==> src/rtl/apb_pkg.sv <==
// Shared definitions for the APB multi-slave bridge: FSM state encoding
// and the error-cause codes reported on Error_Identify.
package apb_pkg;

  // Bridge FSM states; the encoding is visible to anyone probing state_q.
  typedef enum logic [1:0] {
    IDLE   = 2'd0,
    SETUP  = 2'd1,
    ACCESS = 2'd2
  } state_t;

  // Cause of the most recent completion.
  typedef enum logic [2:0] {
    ERR_NONE    = 3'd0,
    ERR_DECODE  = 3'd1,
    ERR_TIMEOUT = 3'd2,
    ERR_SLVERR  = 3'd3
  } err_t;

endpackage

==> src/rtl/apb_slave_mux.sv <==
// Address decode and response mux for the APB interconnect. The slave index
// is the top SELW bits of the address; indices at or beyond NSLV are a decode
// error and select nobody. Responses from unselected slaves never reach the
// bridge.
module apb_slave_mux #(
  parameter int NSLV = 3,
  parameter int AW   = 5,
  parameter int DW   = 32
) (
  input  logic                 active_i,
  input  logic [AW-1:0]        paddr_i,
  input  logic [NSLV-1:0]      pready_s_i,
  input  logic [NSLV*DW-1:0]   prdata_s_i,
  input  logic [NSLV-1:0]      pslverr_s_i,
  output logic [NSLV-1:0]      psel_o,
  output logic                 dec_err_o,
  output logic                 pready_o,
  output logic [DW-1:0]        prdata_o,
  output logic                 pslverr_o
);

  localparam int SELW = $clog2(NSLV);

  logic [SELW-1:0] idx;

  assign idx       = paddr_i[AW-1 -: SELW];
  assign dec_err_o = (int'(idx) >= NSLV);

  // One-hot select and response steering for the addressed slave only.
  always_comb begin
    // NOTE: every output gets a default before the loop so no path leaves a
    // value unassigned, which would otherwise infer a latch.
    psel_o    = '0;
    pready_o  = 1'b0;
    prdata_o  = '0;
    pslverr_o = 1'b0;
    for (int i = 0; i < NSLV; i++) begin
      if (active_i && (int'(idx) == i)) begin
        psel_o[i] = 1'b1;
        pready_o  = pready_s_i[i];
        prdata_o  = prdata_s_i[i*DW +: DW];
        pslverr_o = pslverr_s_i[i];
      end
    end
  end

endmodule

==> src/rtl/apb_multi_bridge.sv <==
// APB master bridge driving NSLV slaves. Takes single read/write requests,
// runs SETUP/ACCESS, and reports completion with a one-cycle done pulse plus
// a held error cause (decode, wait-state timeout, or slave error).
module apb_multi_bridge #(
  parameter int NSLV    = 3,
  parameter int AW      = 5,
  parameter int DW      = 32,
  parameter int TIMEOUT = 16
) (
  input  logic                 pclk,
  input  logic                 Reset,
  input  logic                 transfer,
  input  logic                 pwrite,
  input  logic [AW-1:0]        addr,
  input  logic [DW-1:0]        write_data,
  output logic [DW-1:0]        read_data,
  output logic                 done,
  output logic                 PSLVERR,
  output logic [2:0]           Error_Identify,
  output logic [NSLV-1:0]      psel,
  output logic                 penable,
  output logic                 pwrite_slave,
  output logic [AW-1:0]        paddr,
  output logic [DW-1:0]        pwdata,
  input  logic [NSLV-1:0]      pready_s,
  input  logic [NSLV*DW-1:0]   prdata_s,
  input  logic [NSLV-1:0]      pslverr_s
);

  import apb_pkg::*;

  // Counter wide enough to reach TIMEOUT; a 1-bit stub when disabled.
  localparam int CW      = (TIMEOUT > 0) ? $clog2(TIMEOUT + 1) : 1;
  localparam int TO_LAST = (TIMEOUT > 0) ? TIMEOUT - 1 : 0;

  state_t          state_q;
  logic [AW-1:0]   paddr_q;
  logic [DW-1:0]   pwdata_q;
  logic            pwrite_q;
  logic            penable_q;
  logic            done_q;
  logic            pslverr_q;
  err_t            err_q;
  logic [DW-1:0]   rdata_q;
  logic [CW-1:0]   cnt_q;
  logic [CW-1:0]   cnt_d;

  logic            sel_ready;
  logic            sel_err;
  logic [DW-1:0]   sel_rdata;
  logic            dec_err;
  logic            in_access;
  logic            timeout_hit;
  logic            complete;
  err_t            err_code;

  assign in_access = (state_q == ACCESS);

  apb_slave_mux #(
    .NSLV (NSLV),
    .AW   (AW),
    .DW   (DW)
  ) u_mux (
    .active_i    (state_q != IDLE),
    .paddr_i     (paddr_q),
    .pready_s_i  (pready_s),
    .prdata_s_i  (prdata_s),
    .pslverr_s_i (pslverr_s),
    .psel_o      (psel),
    .dec_err_o   (dec_err),
    .pready_o    (sel_ready),
    .prdata_o    (sel_rdata),
    .pslverr_o   (sel_err)
  );

  // The watchdog fires on the ACCESS cycle whose un-ready edge would bring
  // the count up to TIMEOUT; a PREADY on that same cycle still wins.
  assign timeout_hit = (TIMEOUT != 0) && in_access && !sel_ready &&
                       (cnt_q == CW'(TO_LAST));
  assign complete    = in_access && (dec_err || sel_ready || timeout_hit);

  // Completion cause, decode first, then slave error, then timeout.
  always_comb begin
    err_code = ERR_NONE;
    if (dec_err)
      err_code = ERR_DECODE;
    else if (sel_ready && sel_err)
      err_code = ERR_SLVERR;
    else if (timeout_hit)
      err_code = ERR_TIMEOUT;
  end

  // Wait-state count: cleared in SETUP, advanced on each un-ready ACCESS cycle.
  always_comb begin
    cnt_d = cnt_q;
    if (state_q == SETUP)
      cnt_d = '0;
    else if (in_access && !sel_ready && (TIMEOUT != 0))
      cnt_d = cnt_q + CW'(1);
  end

  // Timeout counter register.
  always_ff @(posedge pclk or posedge Reset) begin
    if (Reset)
      cnt_q <= '0;
    else
      cnt_q <= cnt_d;
  end

  // Bridge FSM with its registered APB and completion outputs.
  always_ff @(posedge pclk or posedge Reset) begin
    if (Reset) begin
      state_q   <= IDLE;
      paddr_q   <= '0;
      pwdata_q  <= '0;
      pwrite_q  <= 1'b0;
      penable_q <= 1'b0;
      done_q    <= 1'b0;
      pslverr_q <= 1'b0;
      err_q     <= ERR_NONE;
      rdata_q   <= '0;
    end else begin
      // NOTE: non-blocking assignments here so every register samples the
      // pre-edge values, independent of statement order in this block.
      done_q <= 1'b0;
      case (state_q)
        IDLE: begin
          if (transfer) begin
            state_q  <= SETUP;
            paddr_q  <= addr;
            pwdata_q <= write_data;
            pwrite_q <= pwrite;
          end
        end
        SETUP: begin
          state_q   <= ACCESS;
          penable_q <= 1'b1;
        end
        ACCESS: begin
          if (complete) begin
            penable_q <= 1'b0;
            done_q    <= 1'b1;
            err_q     <= err_code;
            pslverr_q <= (err_code != ERR_NONE);
            if (!pwrite_q && (err_code == ERR_NONE))
              rdata_q <= sel_rdata;
            if (transfer) begin
              state_q  <= SETUP;
              paddr_q  <= addr;
              pwdata_q <= write_data;
              pwrite_q <= pwrite;
            end else begin
              state_q <= IDLE;
            end
          end
        end
        default: begin
          state_q   <= IDLE;
          penable_q <= 1'b0;
        end
      endcase
    end
  end

  assign read_data      = rdata_q;
  assign done           = done_q;
  assign PSLVERR        = pslverr_q;
  assign Error_Identify = err_q;
  assign penable        = penable_q;
  assign pwrite_slave   = pwrite_q;
  assign paddr          = paddr_q;
  assign pwdata         = pwdata_q;

endmodule

==> config.mk <==
export PLATFORM = asap7
export DESIGN_NAME = apb_multi_bridge
export DESIGN_NICKNAME = d
export VERILOG_FILES = /design/src/rtl/apb_pkg.sv /design/src/rtl/apb_slave_mux.sv /design/src/rtl/apb_multi_bridge.sv
export SDC_FILE = /design/constraint.sdc
export NUM_CORES = 1
export LEC_CHECK = 0
export ABC_AREA = 1
export BUFFER_PORTS_ARGS = -buffer_cell BUFx2_ASAP7_75t_R
export CAP_MARGIN = 20
export CORE_MARGIN = 1.5
export CORE_UTILIZATION = 50
export CORNER = BC
export CTS_BUF_LIST = BUFx4_ASAP7_75t_R BUFx8_ASAP7_75t_R BUFx16f_ASAP7_75t_R
export CTS_CLUSTER_DIAMETER = 15
export DETAILED_ROUTE_END_ITERATION = 8
export MAX_ROUTING_LAYER = M5
export PLACE_DENSITY = 0.81
export SETUP_SLACK_MARGIN = 40.0
export SLEW_MARGIN = 20
export SYNTH_ARGS = -nofsm -noshare
export SYNTH_HDL_FRONTEND = slang
export SYNTH_SLANG_ARGS = --single-unit
==> constraint.sdc <==
# times in ps, capacitances in fF
create_clock -name pclk -period 370 [get_ports pclk]
set_input_delay 0 -clock pclk [delete_from_list [all_inputs] [get_ports pclk]]
set_output_delay 0 -clock pclk [all_outputs]
set_load 2 [all_outputs]
==> Word level (Yosys, flattened, before mapping) <==
Index checks and enable logic that the tools add are counted.
{ "word_totals": {"romBits": 0, "ramBits": 0, "n_memories": 0, "register_bits": 83, "latchBits": 0, "input_bits": 143} }
{ "classes": {"n_eq_ne": 7, "reduce_logical": 24, "bitwise_logic": 1, "muxes": 34, "n_mul": 0, "div": 0, "n_shift": 0, "magnitude_cmp": 1, "add_sub_neg": 1} }
{ "ops": {"columns": ["cell", "count"], "rows": [
  ["32-bit 2-to-1 mux", 5],
  ["32-bit case mux with 2 select lines", 1],
  ["5-bit 2-to-1 mux", 4],
  ["1-bit 2-to-1 mux", 15],
  ["5-bit case mux with 2 select lines", 1],
  ["1-bit logical AND", 8],
  ["2-bit 2-to-1 mux", 4],
  ["2-bit AND reduction", 4],
  ["2-bit == test (second input constant)", 3],
  ["2-bit case mux with 3 select lines", 1],
  ["2-bit nonzero test", 3],
  ["5-bit by 1-bit adder with 5-bit output (second input constant)", 1],
  ["5-bit by 4-bit == test with 1-bit output (second input constant)", 1],
  ["2-bit logical NOT", 2],
  ["3-bit logical NOT", 1],
  ["3-bit 2-to-1 mux", 1],
  ["1-bit case mux with 3 select lines", 1],
  ["3-bit AND reduction", 1],
  ["3-bit nonzero test", 1],
  ["2-bit by 1-bit == test with 1-bit output (second input constant)", 1],
  ["2-bit >= comparator (second input constant)", 1],
  ["1-bit logical NOT", 2],
  ["1-bit logical OR", 2],
  ["2-bit by 1-bit inequality test with 1-bit output (second input constant)", 1],
  ["3 further kinds", 3]
]} }

==> Depth between registers and ports, before layout <==
Gate-level depths: netlist of run 1.
{ "depth": {"depth_word": 14, "mapped_depth": 12, "depth_no_buf": 9} }

==> Modules after synthesis <==
A second synthesis of run 1 with hierarchy kept.
{ "hier_totals": {"hier_cells": 577, "hier_area_um2": 84.287} }
{ "modules_own_cells": {"columns": ["module", "cells_each", "area_each_um2", "n_inst"], "rows": [
  ["apb_multi_bridge", 415, 59.457, 1],
  ["apb_slave_mux", 162, 24.830, 1]
]} }

==> Least setup slack after synthesis of run 1 <==
No wires, ideal clock.
{ "synth_timing": {"path_kind": "register to register", "from": "reg state_q[1]", "to": "reg pwdata_q[13], in the netlist pwdata[13]", "t_arrival_ps": 232.8, "synth_period_minus_slack_ps": 247.8, "required_ps": 355.0, "path_buffers": 2, "path_slack_ps": 122.2, "path_stages_with_launch": 10, "cell_sequence": "DFFASRHQNx1 -> NAND2x2 -> NAND2x2 -> NOR2x1 -> AOI21x1 -> NOR2x2 -> AO21x1 -> BUFx3 -> BUFx6f -> OAI21x1"} }
{ "synth_between": {"elab_chain_len": 12} }
{ "synth_rtl": {"columns": ["item", "line", "source"], "rows": [
  ["start, declared", "apb_multi_bridge.sv:36", "state_t state_q;"],
  ["start signal, assigned", "apb_multi_bridge.sv:113", "state_q <= IDLE;"],
  ["start signal, assigned", "apb_multi_bridge.sv:129", "state_q <= SETUP;"],
  ["start signal, assigned", "apb_multi_bridge.sv:136", "state_q <= ACCESS;"],
  ["2-bit nonzero test", "apb_multi_bridge.sv:64", ".active_i (state_q != IDLE),"],
  ["1-bit logical AND", "apb_slave_mux.sv:38", "if (active_i && (int'(idx) == i)) begin"],
  ["1-bit 2-to-1 mux (3 in series)", "apb_slave_mux.sv:38", null],
  ["1-bit logical NOT", "apb_multi_bridge.sv:78", "assign timeout_hit = (TIMEOUT != 0) && in_access && !sel_ready &&"],
  ["1-bit logical AND (2 in series)", "apb_multi_bridge.sv:78", null],
  ["1-bit logical OR", "apb_multi_bridge.sv:80", "assign complete = in_access && (dec_err || sel_ready || timeout_hit);"],
  ["1-bit logical AND", "apb_multi_bridge.sv:80", null],
  ["2-bit by 1-bit inequality test with 1-bit output (no line)", null, null],
  ["2-bit AND reduction (no line)", null, null],
  ["end signal, assigned", "apb_multi_bridge.sv:131", "pwdata_q <= write_data;"],
  ["end signal, assigned", "apb_multi_bridge.sv:150", "pwdata_q <= write_data;"],
  ["end, declared", "apb_multi_bridge.sv:38", "logic [DW-1:0] pwdata_q;"]
]} }
Several ways; a longest one is shown, not always the timed one.
A chain may end at the register's enable or synchronous reset.

==> Worst setup path in the final report of run 1 <==
{ "layout_timing": {"from": "reg paddr_q[4], in the netlist paddr[4]", "to": "reg pwdata_q[13], in the netlist pwdata[13]"} }
{ "layout_between": {"elab_chain_len": 12} }
{ "layout_rtl": {"columns": ["item", "line", "source"], "rows": [
  ["start, declared", "apb_multi_bridge.sv:37", "logic [AW-1:0] paddr_q;"],
  ["start signal, assigned", "apb_multi_bridge.sv:130", "paddr_q <= addr;"],
  ["start signal, assigned", "apb_multi_bridge.sv:149", "paddr_q <= addr;"],
  ["2-bit logical NOT", "apb_slave_mux.sv:38", null],
  ["1-bit logical AND", "apb_slave_mux.sv:38", null],
  ["1-bit 2-to-1 mux (3 in series)", "apb_slave_mux.sv:38", null],
  ["1-bit logical NOT", "apb_multi_bridge.sv:78", null],
  ["1-bit logical AND (2 in series)", "apb_multi_bridge.sv:78", null],
  ["1-bit logical OR (*)", "apb_multi_bridge.sv:80", null],
  ["1-bit logical AND (*)", "apb_multi_bridge.sv:80", null],
  ["2-bit by 1-bit inequality test with 1-bit output (no line) (*)", null, null],
  ["2-bit AND reduction (no line) (*)", null, null]
]} }
Mark *: on every way between the ends. The rest lies on a longest branch, timed or not.

==> results of run 1 <==
kinds of logic after synthesis:
| family | after synthesis | share of synthesized area |
|---|---|---|
| AO/OA/AOI/OAI | 169 | 0.266 |
| buffers and inverters | 202 | 0.135 |
| flip-flops | 82 | 0.405 |
| other | 2 | 0.00114 |
| AND/OR/NAND/NOR | 134 | 0.193 |
cells in the mapped netlist (3+ instances only):
library cell / number
AOI21x1: 9
OA21x2: 5
BUFx2: 20
NAND2x2: 3
NOR2x1: 44
BUFx3: 13
OAI21x1: 118
DFFASRHQNx1: 82
NAND2x1: 41
AO221x1: 32
AO21x1: 5
NAND3x1: 38
INVx1: 164
AND2x2: 3
stage by stage:
stage          total power [W]  hold WS [ps]
6_report               0.00221         -3.67
5_1_grt                0.00229         -1.44
4_1_cts                0.00212         -16.3
3_5_place_dp           0.00178          13.1
3_3_place_gp           0.00177          12.8
2_1_floorplan          0.00153         0.587
cell type report:
class / instances / area (sq um) / share of cell area
flip-flops and latches: 82 / 31.1 / 0.260
multi-input cells: 303 / 35.3 / 0.296
repair buffers: 514 / 37.7 / 0.316
inverters: 166 / 7.35 / 0.0616
clock buffers: 10 / 1.02 / 0.00855
tie cells: 83 / 3.63 / 0.0304
clock inverters: 6 / 0.700 / 0.00586
well taps: 90 / 2.62 / 0.0220
path summary, 6_finish.rpt:
path | from | to
worst max-delay path | paddr[4] | pwdata[13]
min in group pclk | pready_s[0] | done
worst min register to register | PSLVERR | PSLVERR
max in group asynchronous | Reset | Error_Identify[0]
worst max register to register | paddr[4] | pwdata[13]
worst min-delay path | Reset | pwdata[21]
flip-flops by register name (all words and copies together) (netlist names):
| register | flops |
|---|---|
| paddr | 5 |
| Error_Identify | 2 |
| cnt_q | 5 |
| read_data | 32 |
| done | 1 |
| pwrite_slave | 1 |
| PSLVERR | 1 |
| penable | 1 |
| state_q | 2 |
| pwdata | 32 |
per-layer routing:
metal / part of all wire / up-vias / track usage
M1: - / 2897 / -
M2: 0.30 / 3852 / 0.211
M3: 0.51 / 587 / 0.227
M4: 0.11 / 155 / 0.0362
M5: 0.070 / 0 / 0.0513
M6: 0 / 0 / -
M7: 0 / - / -
critical path: cells and delay by family, from the launching register on:
kind,cells,cell delay [ps]
DFF,1,65
AOI/OAI and AO/OA,3,47
buffers and inverters,3,75
and+or+nand+nor,5,81
where the power goes:
group / leakage, nW / switching [W] / internal, W / total (W)
registers: 9.07 / 0.0000666 / 0.000509 / 0.000576
clock network: 1.12 / 0.000128 / 0.0000743 / 0.000202
logic: 47.1 / 0.000843 / 0.000590 / 0.00143
total: 57.2 / 0.00104 / 0.00117 / 0.00221
repair_timing:
action | in CTS | in global routing
resized for setup | 0 | 0
hold endpoints to repair | 106 | 48
hold buffers | 196 | 89
setup endpoints to repair | 0 | 0
layout by cell type (no fill, tap or decap), types with 2 or more instances in the layout:
| cell | Yosys | routed |
|---|---|---|
| TIEHIx1 | 1 | 82 |
| BUFx2 | 20 | 505 |
| INVx2 | 0 | 2 |
| INVx4 | 1 | 3 |
| BUFx3 | 13 | 8 |
| AO221x1 | 32 | 32 |
| BUFx4 | 0 | 10 |
| OAI21x1 | 118 | 118 |
| OA21x2 | 5 | 5 |
| NAND2x2 | 3 | 3 |
| NOR2x2 | 2 | 2 |
| DFFASRHQNx1 | 82 | 82 |
| AND2x2 | 3 | 3 |
| AO21x1 | 5 | 5 |
| NOR2x1 | 44 | 44 |
| INVx3 | 1 | 3 |
| INVx1 | 164 | 163 |
| NAND3x1 | 38 | 38 |
| AOI21x1 | 9 | 9 |
| NAND2x1 | 41 | 41 |
==> reports/metrics.yaml, run 1 <==
yosys_warnings: 1
grt_pass1_wl_mm: 3.35
crit_required_ps: 406
cts_tree: "built"
antennaDiodeCount: 0
vias_per_cell: 5.97
worstHoldPathType: "primary input to async pin"
vias: 7491
wl_m3_mm: 1.15
layout.nets: 1302
drive_above_1_share: 0.469
place_inst: 953
post-cts-setup-buffers: 0
rrSetupSlack_ps: 59
wirelength_mm: 2.24
leakage_nw: 57.2
power_density_nw_per_um2: 18500
area_delta_synth_final_pct: 55.4
maxSlewViolCount: 0
std_cell_rows: 45
core_sq_um: 150
cp_slowest_cell: "DFFASRHQNx1"
die_h_microns: 15.4
firstDrtPassIters: 5
yosys.area.top_type: "DFFASRHQNx1"
dp_hpwl_mm: 1.39
crit_path_start_kind: "flop"
final_cell_area_sq_um: 119
worst_slack_ps: 59.1
crit_path_cell_trace: "INVx3, NOR2x1, NAND2x1, NOR2x1, OAI21x1, NAND2x1, NOR2x1, BUFx3, OAI21x1, OAI21x1, BUFx2"
detail_route.wl_per_cell_microns: 1.79
min_period_ps: 311
fin_cells: 1254
vdd_drop_max_mv: 4.98
violations: "hold timing"
placed_cell_area_sq_um: 96.9
io_buffers: 220
finalHoldViolCount: 4
dieArea_sq_um: 237
syn_area_sq_um: 76.8
synth_cell_types: 24
ys_seq_area_frac: 0.405
groute.usage.overall: 0.140
dp_slack_ps: 90.4
netlist_instances: 589
rsz0062_at_grt: "no"
grt_pass1_vias: 6835
fin_skew_ps: 3.56
insertion_delay_ps: 48
ctsRootBufferMaster: "BUFx4"
totalNegativeSetupSlack_ps: 0
end_kind: "flop"
finalCritPeriodShare: 0.840
syn_avg_cell_area_sq_um: 0.130
slowest_delay_ps: 65
clk_pin_slew_ps: 21
synth_async_sr_flop_share: 1.00
cap_violations: 0
die_w_microns: 15.4
wl_m4_microns: 256
overflow: 0
final_core_util: 0.794
gp_routability_congestion: 0.606
grt_max_degree: 58
drc: 0
drt-m2-wl_microns: 673
ant_nets: 0
run_status: "finished, violations left"
clock_path_buffers: 2
slew_headroom: 0.328
netlist.area_leader.share: 0.405
synth-seq-cells: 82
top_level_ports: 222
worstMarginPinSlew_ps: 215
rr_worst_depth: 11
arrival_ps: 347
numCtsBuffers: 9
fmaxAchievable_ghz: 3.22
start_util: 0.511
synthTopCellsByArea: "DFFASRHQNx1 40%, OAI21x1 18%, INVx1 9.3%, NAND3x1 7.9%, AO221x1 6.1%"
ys.flop_type: "DFFASRHQNx1"
cp_max_fo: 38
nFillCells: 640
cts-htree-levels: 3
drt_iter0_drc: 295
setup_viol: 0
numClockSinks: 82
crit_type: "flop to flop"
whs_ps: -3.67
(Power assumes the default switching activity.)
==> run 2, diff against run 1 <==
--- a/config.mk
+++ b/config.mk
@@ -5,7 +5,7 @@
 export SDC_FILE = /design/constraint.sdc
 export NUM_CORES = 1
 export LEC_CHECK = 0
-export ABC_AREA = 1
+export ABC_AREA = 0
 export BUFFER_PORTS_ARGS = -buffer_cell BUFx2_ASAP7_75t_R
 export CAP_MARGIN = 20
 export CORE_MARGIN = 1.5
@@ -15,7 +15,7 @@
 export CTS_CLUSTER_DIAMETER = 15
 export DETAILED_ROUTE_END_ITERATION = 8
 export MAX_ROUTING_LAYER = M5
-export PLACE_DENSITY = 0.81
+export PLACE_DENSITY = 0.82
 export SETUP_SLACK_MARGIN = 40.0
 export SLEW_MARGIN = 20
 export SYNTH_ARGS = -nofsm -noshare
==> constraint.sdc (replaced) <==
# times in ps, capacitances in fF
create_clock -name pclk -period 320 [get_ports pclk]
set_input_delay 0 -clock pclk [delete_from_list [all_inputs] [get_ports pclk]]
set_output_delay 0 -clock pclk [all_outputs]
set_load 2 [all_outputs]
==> reports/metrics.yaml, run 2 <==
run_status: "completed"  # was finished, violations left
cap_violations: 0  # unchanged
ys_seq_area_frac: 0.436  # was 0.405
wirelength_mm: 2.62  # was 2.24 mm
cts-htree-levels: 3  # unchanged
cp_max_fo: 67  # was 38
ys.flop_type: "DFFASRHQNx1"  # unchanged
ant_nets: 0  # unchanged
netlist_instances: 499  # was 589
clock_path_buffers: 2  # unchanged
clk_pin_slew_ps: 19  # was 21 ps
multiInputGateArea_sq_um: 32.5  # was 35.3 sq um
top_level_ports: 222  # unchanged
core_sq_um: 138  # was 150 sq um
power_density_nw_per_um2: 22600  # was 18500 nW/um^2
std_cell_rows: 43  # was 45
finalCritPeriodShare: 0.821  # was 0.840
arrival_ps: 303  # was 347 ps
synth-seq-cells: 82  # unchanged
ctsRootBufferMaster: "BUFx4"  # unchanged
cts_tree: "built"  # unchanged
finalHoldViolCount: 0  # was 4
end_kind: "flop"  # unchanged
io_buffers: 220  # unchanged
syn_avg_cell_area_sq_um: 0.143  # was 0.130 sq um
fin_total_pwr_w: 0.00253  # was 0.00221 W
syn_area_sq_um: 71.3  # was 76.8 sq um
synthTopCellsByArea: "DFFASRHQNx1 44%, AOI22x1 8.6%, OAI22x1 6.5%, OA211x2 5.6%, AOI21x1 5.4%"  # was DFFASRHQNx1 40%, OAI21x1 18%, INVx1 9.3%, NAND3x1 7.9%, AO221x1 6.1%
grt_pass1_vias: 6714  # was 6835
yosys_warnings: 1  # unchanged
synth_cell_types: 27  # was 24
placed_cell_area_sq_um: 90.8  # was 96.9 sq um
insertion_delay_ps: 48  # about the same
setup_viol: 0  # unchanged
rsz0062_at_grt: "no"  # unchanged
crit_required_ps: 360  # was 406 ps
place_inst: 854  # was 953
firstDrtPassIters: 4  # was 5
fin_skew_ps: 3.37  # was 3.56 ps
vdd_drop_max_mv: 8.31  # was 4.98 mV
synth_async_sr_flop_share: 1.00  # unchanged
drive_above_1_share: 0.541  # was 0.469
fmaxAchievable_ghz: 3.81  # was 3.22 GHz
area_delta_synth_final_pct: 57.2  # was 55.4%
synth_common_cells: "82 x DFFASRHQNx1, 79 x INVx1, 42 x AOI22x1"  # was 164 x INVx1, 118 x OAI21x1, 82 x DFFASRHQNx1
vias_per_cell: 6.91  # was 5.97
grt_pass1_wl_mm: 3.63  # was 3.35 mm
die_h_microns: 14.9  # was 15.4 microns
synth.most_common_cell: "DFFASRHQNx1"  # was INVx1
final_cell_mix: "472 x BUFx2, 82 x DFFASRHQNx1, 82 x TIEHIx1, 78 x INVx1, 42 x AOI22x1"  # was 505 x BUFx2, 163 x INVx1, 118 x OAI21x1, 82 x DFFASRHQNx1, 82 x TIEHIx1
whs_ps: 1.19  # was -3.67 ps
holdPathStages: 6
yosys.area.top_type: "DFFASRHQNx1"  # unchanged
detail_route.wl_per_cell_microns: 2.32  # was 1.79 microns
start_util: 0.517  # was 0.511
overflow: 0  # unchanged
totalNegativeSetupSlack_ps: 0  # unchanged
netlist.area_leader.share: 0.436  # was 0.405
numClockSinks: 82  # unchanged
ff_latch_area_sq_um: 31.1  # unchanged
rr_worst_depth: 6  # was 11
slew_headroom: 0.568  # was 0.328
vias: 7804  # was 7491
final_cell_area_sq_um: 112  # was 119 sq um
worstHoldPathType: "primary input to flop"  # was primary input to async pin
numCtsBuffers: 9  # unchanged
nFillCells: 574  # was 640
maxSlewViolCount: 0  # unchanged
layout.nets: 1182  # was 1302
antennaDiodeCount: 0  # unchanged
die_w_microns: 14.9  # was 15.4 microns
drt_iter0_drc: 358  # was 295
gp_routability_congestion: 0.669  # was 0.606
crit_type: "flop to flop"  # unchanged
min_period_ps: 263  # was 311 ps
final_common_cell: "BUFx2"  # unchanged
leakage_nw: 61.1  # was 57.2 nW
groute.usage.overall: 0.165  # was 0.140
dieArea_sq_um: 223  # was 237 sq um
fin_cells: 1130  # was 1254
crit_path_start_kind: "flop"  # unchanged
worstMarginPinSlew_ps: 138  # was 215 ps
dp_hpwl_mm: 1.50  # was 1.39 mm
grt_max_degree: 76  # was 58
drc: 0  # unchanged
-- run 2: area by class of cell --
class | count | area share
well taps | 86 | 0.0224
repair buffers | 495 | 0.330
tie cells | 83 | 0.0324
clock inverters | 4 | 0.00273
multi-input cells | 286 | 0.290
inverters | 82 | 0.0325
flip-flops and latches | 82 | 0.277
clock buffers | 12 | 0.0122
-- run 2: final timing paths --
path                                start             to  slack, ps
setup / recovery               state_q[0]  read_data[28]         57
hold / removal             write_data[31]     pwdata[31]          1
setup reg to reg               state_q[0]  read_data[28]         57
hold reg to reg              read_data[9]   read_data[9]         39
max in group asynchronous           Reset   read_data[8]        230
min in group asynchronous           Reset     pwdata[23]          8
-- run 2: logic make-up after synthesis --
kind of cell / after synthesis / synth area share
AOI/OAI and AO/OA: 155 / 0.284
and+or+nand+nor: 131 / 0.172
buffers and inverters: 129 / 0.107
DFF: 82 / 0.436
other: 2 / 0.00123
-- run 2: per-stage QoR --
| step | util | setup slack [ps] |
|---|---|---|
| global route | 0.812 | 46.4 |
| CTS | 0.763 | 44.9 |
| floorplan | - | 105 |
| finish | 0.812 | 57.2 |
| global placement | 0.658 | 57.1 |
| detailed placement | 0.658 | 52.2 |
-- run 2: worst max-delay path, cell delays in order (launching register included) --
cell	delay [ps]
DFFASRHQNx1	61
NAND2x2	22
BUFx3	42
AND2x2	28
AOI22x1	13
NAND2x2	60
AOI21x1	14
-- run 2: power breakdown --
group | switching [W] | internal (W) | total [W] | leakage (nW)
Clock | 0.000142 | 0.000109 | 0.000251 | 1.28
Combinational | 0.000776 | 0.000683 | 0.00146 | 49.7
Sequential | 0.000163 | 0.000655 | 0.000819 | 10.0
-- run 2: metal layers --
metal / global-route usage / up-vias / wire (microns)
M1: - / 2740 / -
M2: 0.264 / 4079 / 786
M3: 0.252 / 841 / 1280
M4: 0.0559 / 144 / 391
M5: 0.0498 / 0 / 160
M6: - / 0 / 0
M7: - / - / 0
-- run 2: what timing repair did --
item / in CTS / in global routing
endpoints found under the setup margin: 0 / 23
hold endpoints to repair: 79 / 26
setup buffers: 0 / 6
gates resized for setup: 0 / 1
hold buffers: 176 / 76
==> run 3, diff against run 2 <==
--- a/config.mk
+++ b/config.mk
@@ -9,13 +9,13 @@
 export BUFFER_PORTS_ARGS = -buffer_cell BUFx2_ASAP7_75t_R
 export CAP_MARGIN = 20
 export CORE_MARGIN = 1.5
-export CORE_UTILIZATION = 50
+export CORE_UTILIZATION = 46
 export CORNER = BC
 export CTS_BUF_LIST = BUFx4_ASAP7_75t_R BUFx8_ASAP7_75t_R BUFx16f_ASAP7_75t_R
 export CTS_CLUSTER_DIAMETER = 15
 export DETAILED_ROUTE_END_ITERATION = 8
 export MAX_ROUTING_LAYER = M5
-export PLACE_DENSITY = 0.82
+export PLACE_DENSITY = 0.79
 export SETUP_SLACK_MARGIN = 40.0
 export SLEW_MARGIN = 20
 export SYNTH_ARGS = -nofsm -noshare
==> constraint.sdc (replaced) <==
# times in ps, capacitances in fF
create_clock -name pclk -period 240 [get_ports pclk]
set_input_delay 0 -clock pclk [delete_from_list [all_inputs] [get_ports pclk]]
set_output_delay 0 -clock pclk [all_outputs]
set_load 2 [all_outputs]
==> reports/metrics.yaml, run 3 (synthesized netlist as in run 2, its figures left out) <==
run_status: "completed"  # unchanged
top_usage_layer: "M2"  # unchanged
cts-htree-levels: 3  # unchanged
grt_util_m3: 0.234  # was 0.252
p_switching_w: 0.00143  # was 0.00108 W
drc: 0  # unchanged
insertion_delay_ps: 50  # was 48 ps
nFillCells: 590  # was 574
ant_nets: 0  # unchanged
antennaDiodeCount: 0  # unchanged
finalCritPeriodShare: 0.872  # was 0.821
drt_iter0_drc: 271  # was 358
dieArea_sq_um: 239  # was 223 sq um
final_cell_mix: "461 x BUFx2, 82 x DFFASRHQNx1, 82 x TIEHIx1, 78 x INVx1, 42 x AOI22x1"  # was 472 x BUFx2, 82 x DFFASRHQNx1, 82 x TIEHIx1, 78 x INVx1, 42 x AOI22x1
fin_skew_ps: 4.44  # was 3.37 ps
wirelength_mm: 2.65  # was 2.62 mm
drive_above_1_share: 0.550  # was 0.541
die_h_microns: 15.4  # was 14.9 microns
r2r-start: "paddr[3]"  # was state_q[0]
grt_max_degree: 39  # was 76
top_level_ports: 222  # unchanged
numCtsBuffers: 9  # unchanged
start_util: 0.472  # was 0.517
holdPathStages: 6  # unchanged
p_sw_frac: 0.433  # was 0.427
totalNegativeSetupSlack_ps: 0  # unchanged
firstDrtPassIters: 4  # unchanged
leakage_nw: 64.6  # was 61.1 nW
min_from: "write_data[16]"  # was write_data[31]
io_buffers: 220  # unchanged
die_w_microns: 15.4  # was 14.9 microns
rsz0062_at_grt: "yes"  # was no
final_common_cell: "BUFx2"  # unchanged
cp_max_fo: 35  # was 67
setup_viol: 0  # unchanged
maxSlewViolCount: 0  # unchanged
power_density_nw_per_um2: 28800  # was 22600 nW/um^2
overflow: 0  # unchanged
grt_pass1_wl_mm: 3.64  # was 3.63 mm
vias_per_cell: 6.89  # was 6.91
slew_headroom: 0.698  # was 0.568
groute.usage.overall: 0.153  # was 0.165
end_kind: "flop"  # unchanged
clock_path_buffers: 2  # unchanged
combPwrFrac: 0.571  # was 0.577
gp_routability_congestion: 0.685  # was 0.669
use_m4: 0.0411  # was 0.0559
arrival_ps: 254  # was 303 ps
worstMarginPinSlew_ps: 96.7  # was 138 ps
vias: 7877  # was 7804
dp_hpwl_mm: 1.53  # was 1.50 mm
power.internal_w: 0.00187  # was 0.00145 W
layout.nets: 1191  # was 1182
rrSetupSlack_ps: 31  # was 57 ps
grt_pass1_vias: 6940  # was 6714
ctsRootBufferMaster: "BUFx4"  # unchanged
area_delta_synth_final_pct: 60.8  # was 57.2%
vdd_drop_max_mv: 7.92  # was 8.31 mV
hold_path_end: "pwdata[16]"  # was pwdata[31]
use_m2: 0.259  # was 0.264
clock_power_share: 0.100  # was 0.099
pwr-share-seq: 0.328  # was 0.324
core_sq_um: 151  # was 138 sq um
r2r_end: "read_data[29]"  # was read_data[28]
place_inst: 867  # was 854
rr_worst_depth: 7  # was 6
numClockSinks: 82  # unchanged
crit_required_ps: 285  # was 360 ps
finalHoldViolCount: 0  # unchanged
worstHoldPathType: "primary input to flop"  # unchanged
crit_path_start_kind: "flop"  # unchanged
cts_tree: "built"  # unchanged
crit_type: "flop to flop"  # unchanged
min_period_ps: 209  # was 263 ps
cap_violations: 0  # unchanged
detail_route.wl_per_cell_microns: 2.32  # about the same
fin_cells: 1143  # was 1130
clk_pin_slew_ps: 23  # was 19 ps
std_cell_rows: 45  # was 43
fmaxAchievable_ghz: 4.78  # was 3.81 GHz
## run 3: layout make-up
type / instances / area [sq um] / area share
clock buffer: 11 / 1.20 / 0.0104
clock inverter: 5 / 0.467 / 0.00407
inverter: 82 / 3.66 / 0.0319
multi-input combinational: 286 / 32.7 / 0.286
sequential: 82 / 31.1 / 0.271
tap: 90 / 2.62 / 0.0229
tie: 83 / 3.63 / 0.0317
timing repair buffer: 504 / 39.2 / 0.342
## run 3: repair_timing
| item | in CTS | in global routing |
|---|---|---|
| hold buffers | 181 | 61 |
| resized for setup | 24 | 21 |
| cloned | 3 | 2 |
| endpoints found under the hold margin | 99 | 59 |
| pin swaps | 3 | 14 |
| setup buffers | 11 | 2 |
| endpoints found under the setup margin | 77 | 82 |
## run 3: per-layer routing
layer / wire length, microns / share of wire
M7: 0 / 0
M6: 0 / 0
M5: 134 / 0.051
M4: 398 / 0.15
M3: 1310 / 0.50
M2: 801 / 0.30
## run 3: worst max-delay path, stage by stage, from the launching register on
cell,delay [ps]
DFFASRHQNx1,49
BUFx10,27
AND2x2,19
AO21x1,18
AOI22x1,21
BUFx5,31
AND3x1,24
AOI21x1,7
## run 3: power by group through the flow
stage	logic, W	registers, W	clock network, W
5_1_grt	0.00196	0.00109	0.000346
2_1_floorplan	0.00120	0.00107	0
3_3_place_gp	0.00160	0.00109	0
6_report	0.00189	0.00109	0.000331
3_5_place_dp	0.00163	0.00109	0
4_1_cts	0.00178	0.00107	0.000326
## run 3: stage by stage
| step | power [W] | cell area, sq um | setup slack [ps] | hold WS [ps] | util |
|---|---|---|---|---|---|
| after CTS | 0.00318 | 109 | 35.4 | -7.86 | 0.723 |
| after floorplan | 0.00228 | 75.0 | 26.2 | 4.01 | - |
| after global placement | 0.00269 | 92.2 | 20.1 | 16.6 | 0.611 |
| after global routing | 0.00340 | 115 | 26.9 | -0.425 | 0.759 |
| final | 0.00331 | 115 | 30.6 | 0.866 | 0.759 |
| after detailed placement | 0.00272 | 92.2 | 14.0 | 17.1 | 0.611 |
## run 3: worst max-delay path by stage
| stage | endpoint | slack [ps] | cells after the start | from |
|---|---|---|---|---|
| detailed placement | read_data[29] | 14 | 7 | paddr[3] |
| global route | read_data[21] | 27 | 7 | paddr[3] |
| finish | read_data[29] | 31 | 7 | paddr[3] |
| CTS | read_data[15] | 35 | 6 | paddr[4] |
| floorplan | pwdata[13] | 26 | 8 | state_q[0] |
| global placement | Error_Identify[0] | 20 | 7 | paddr[3] |
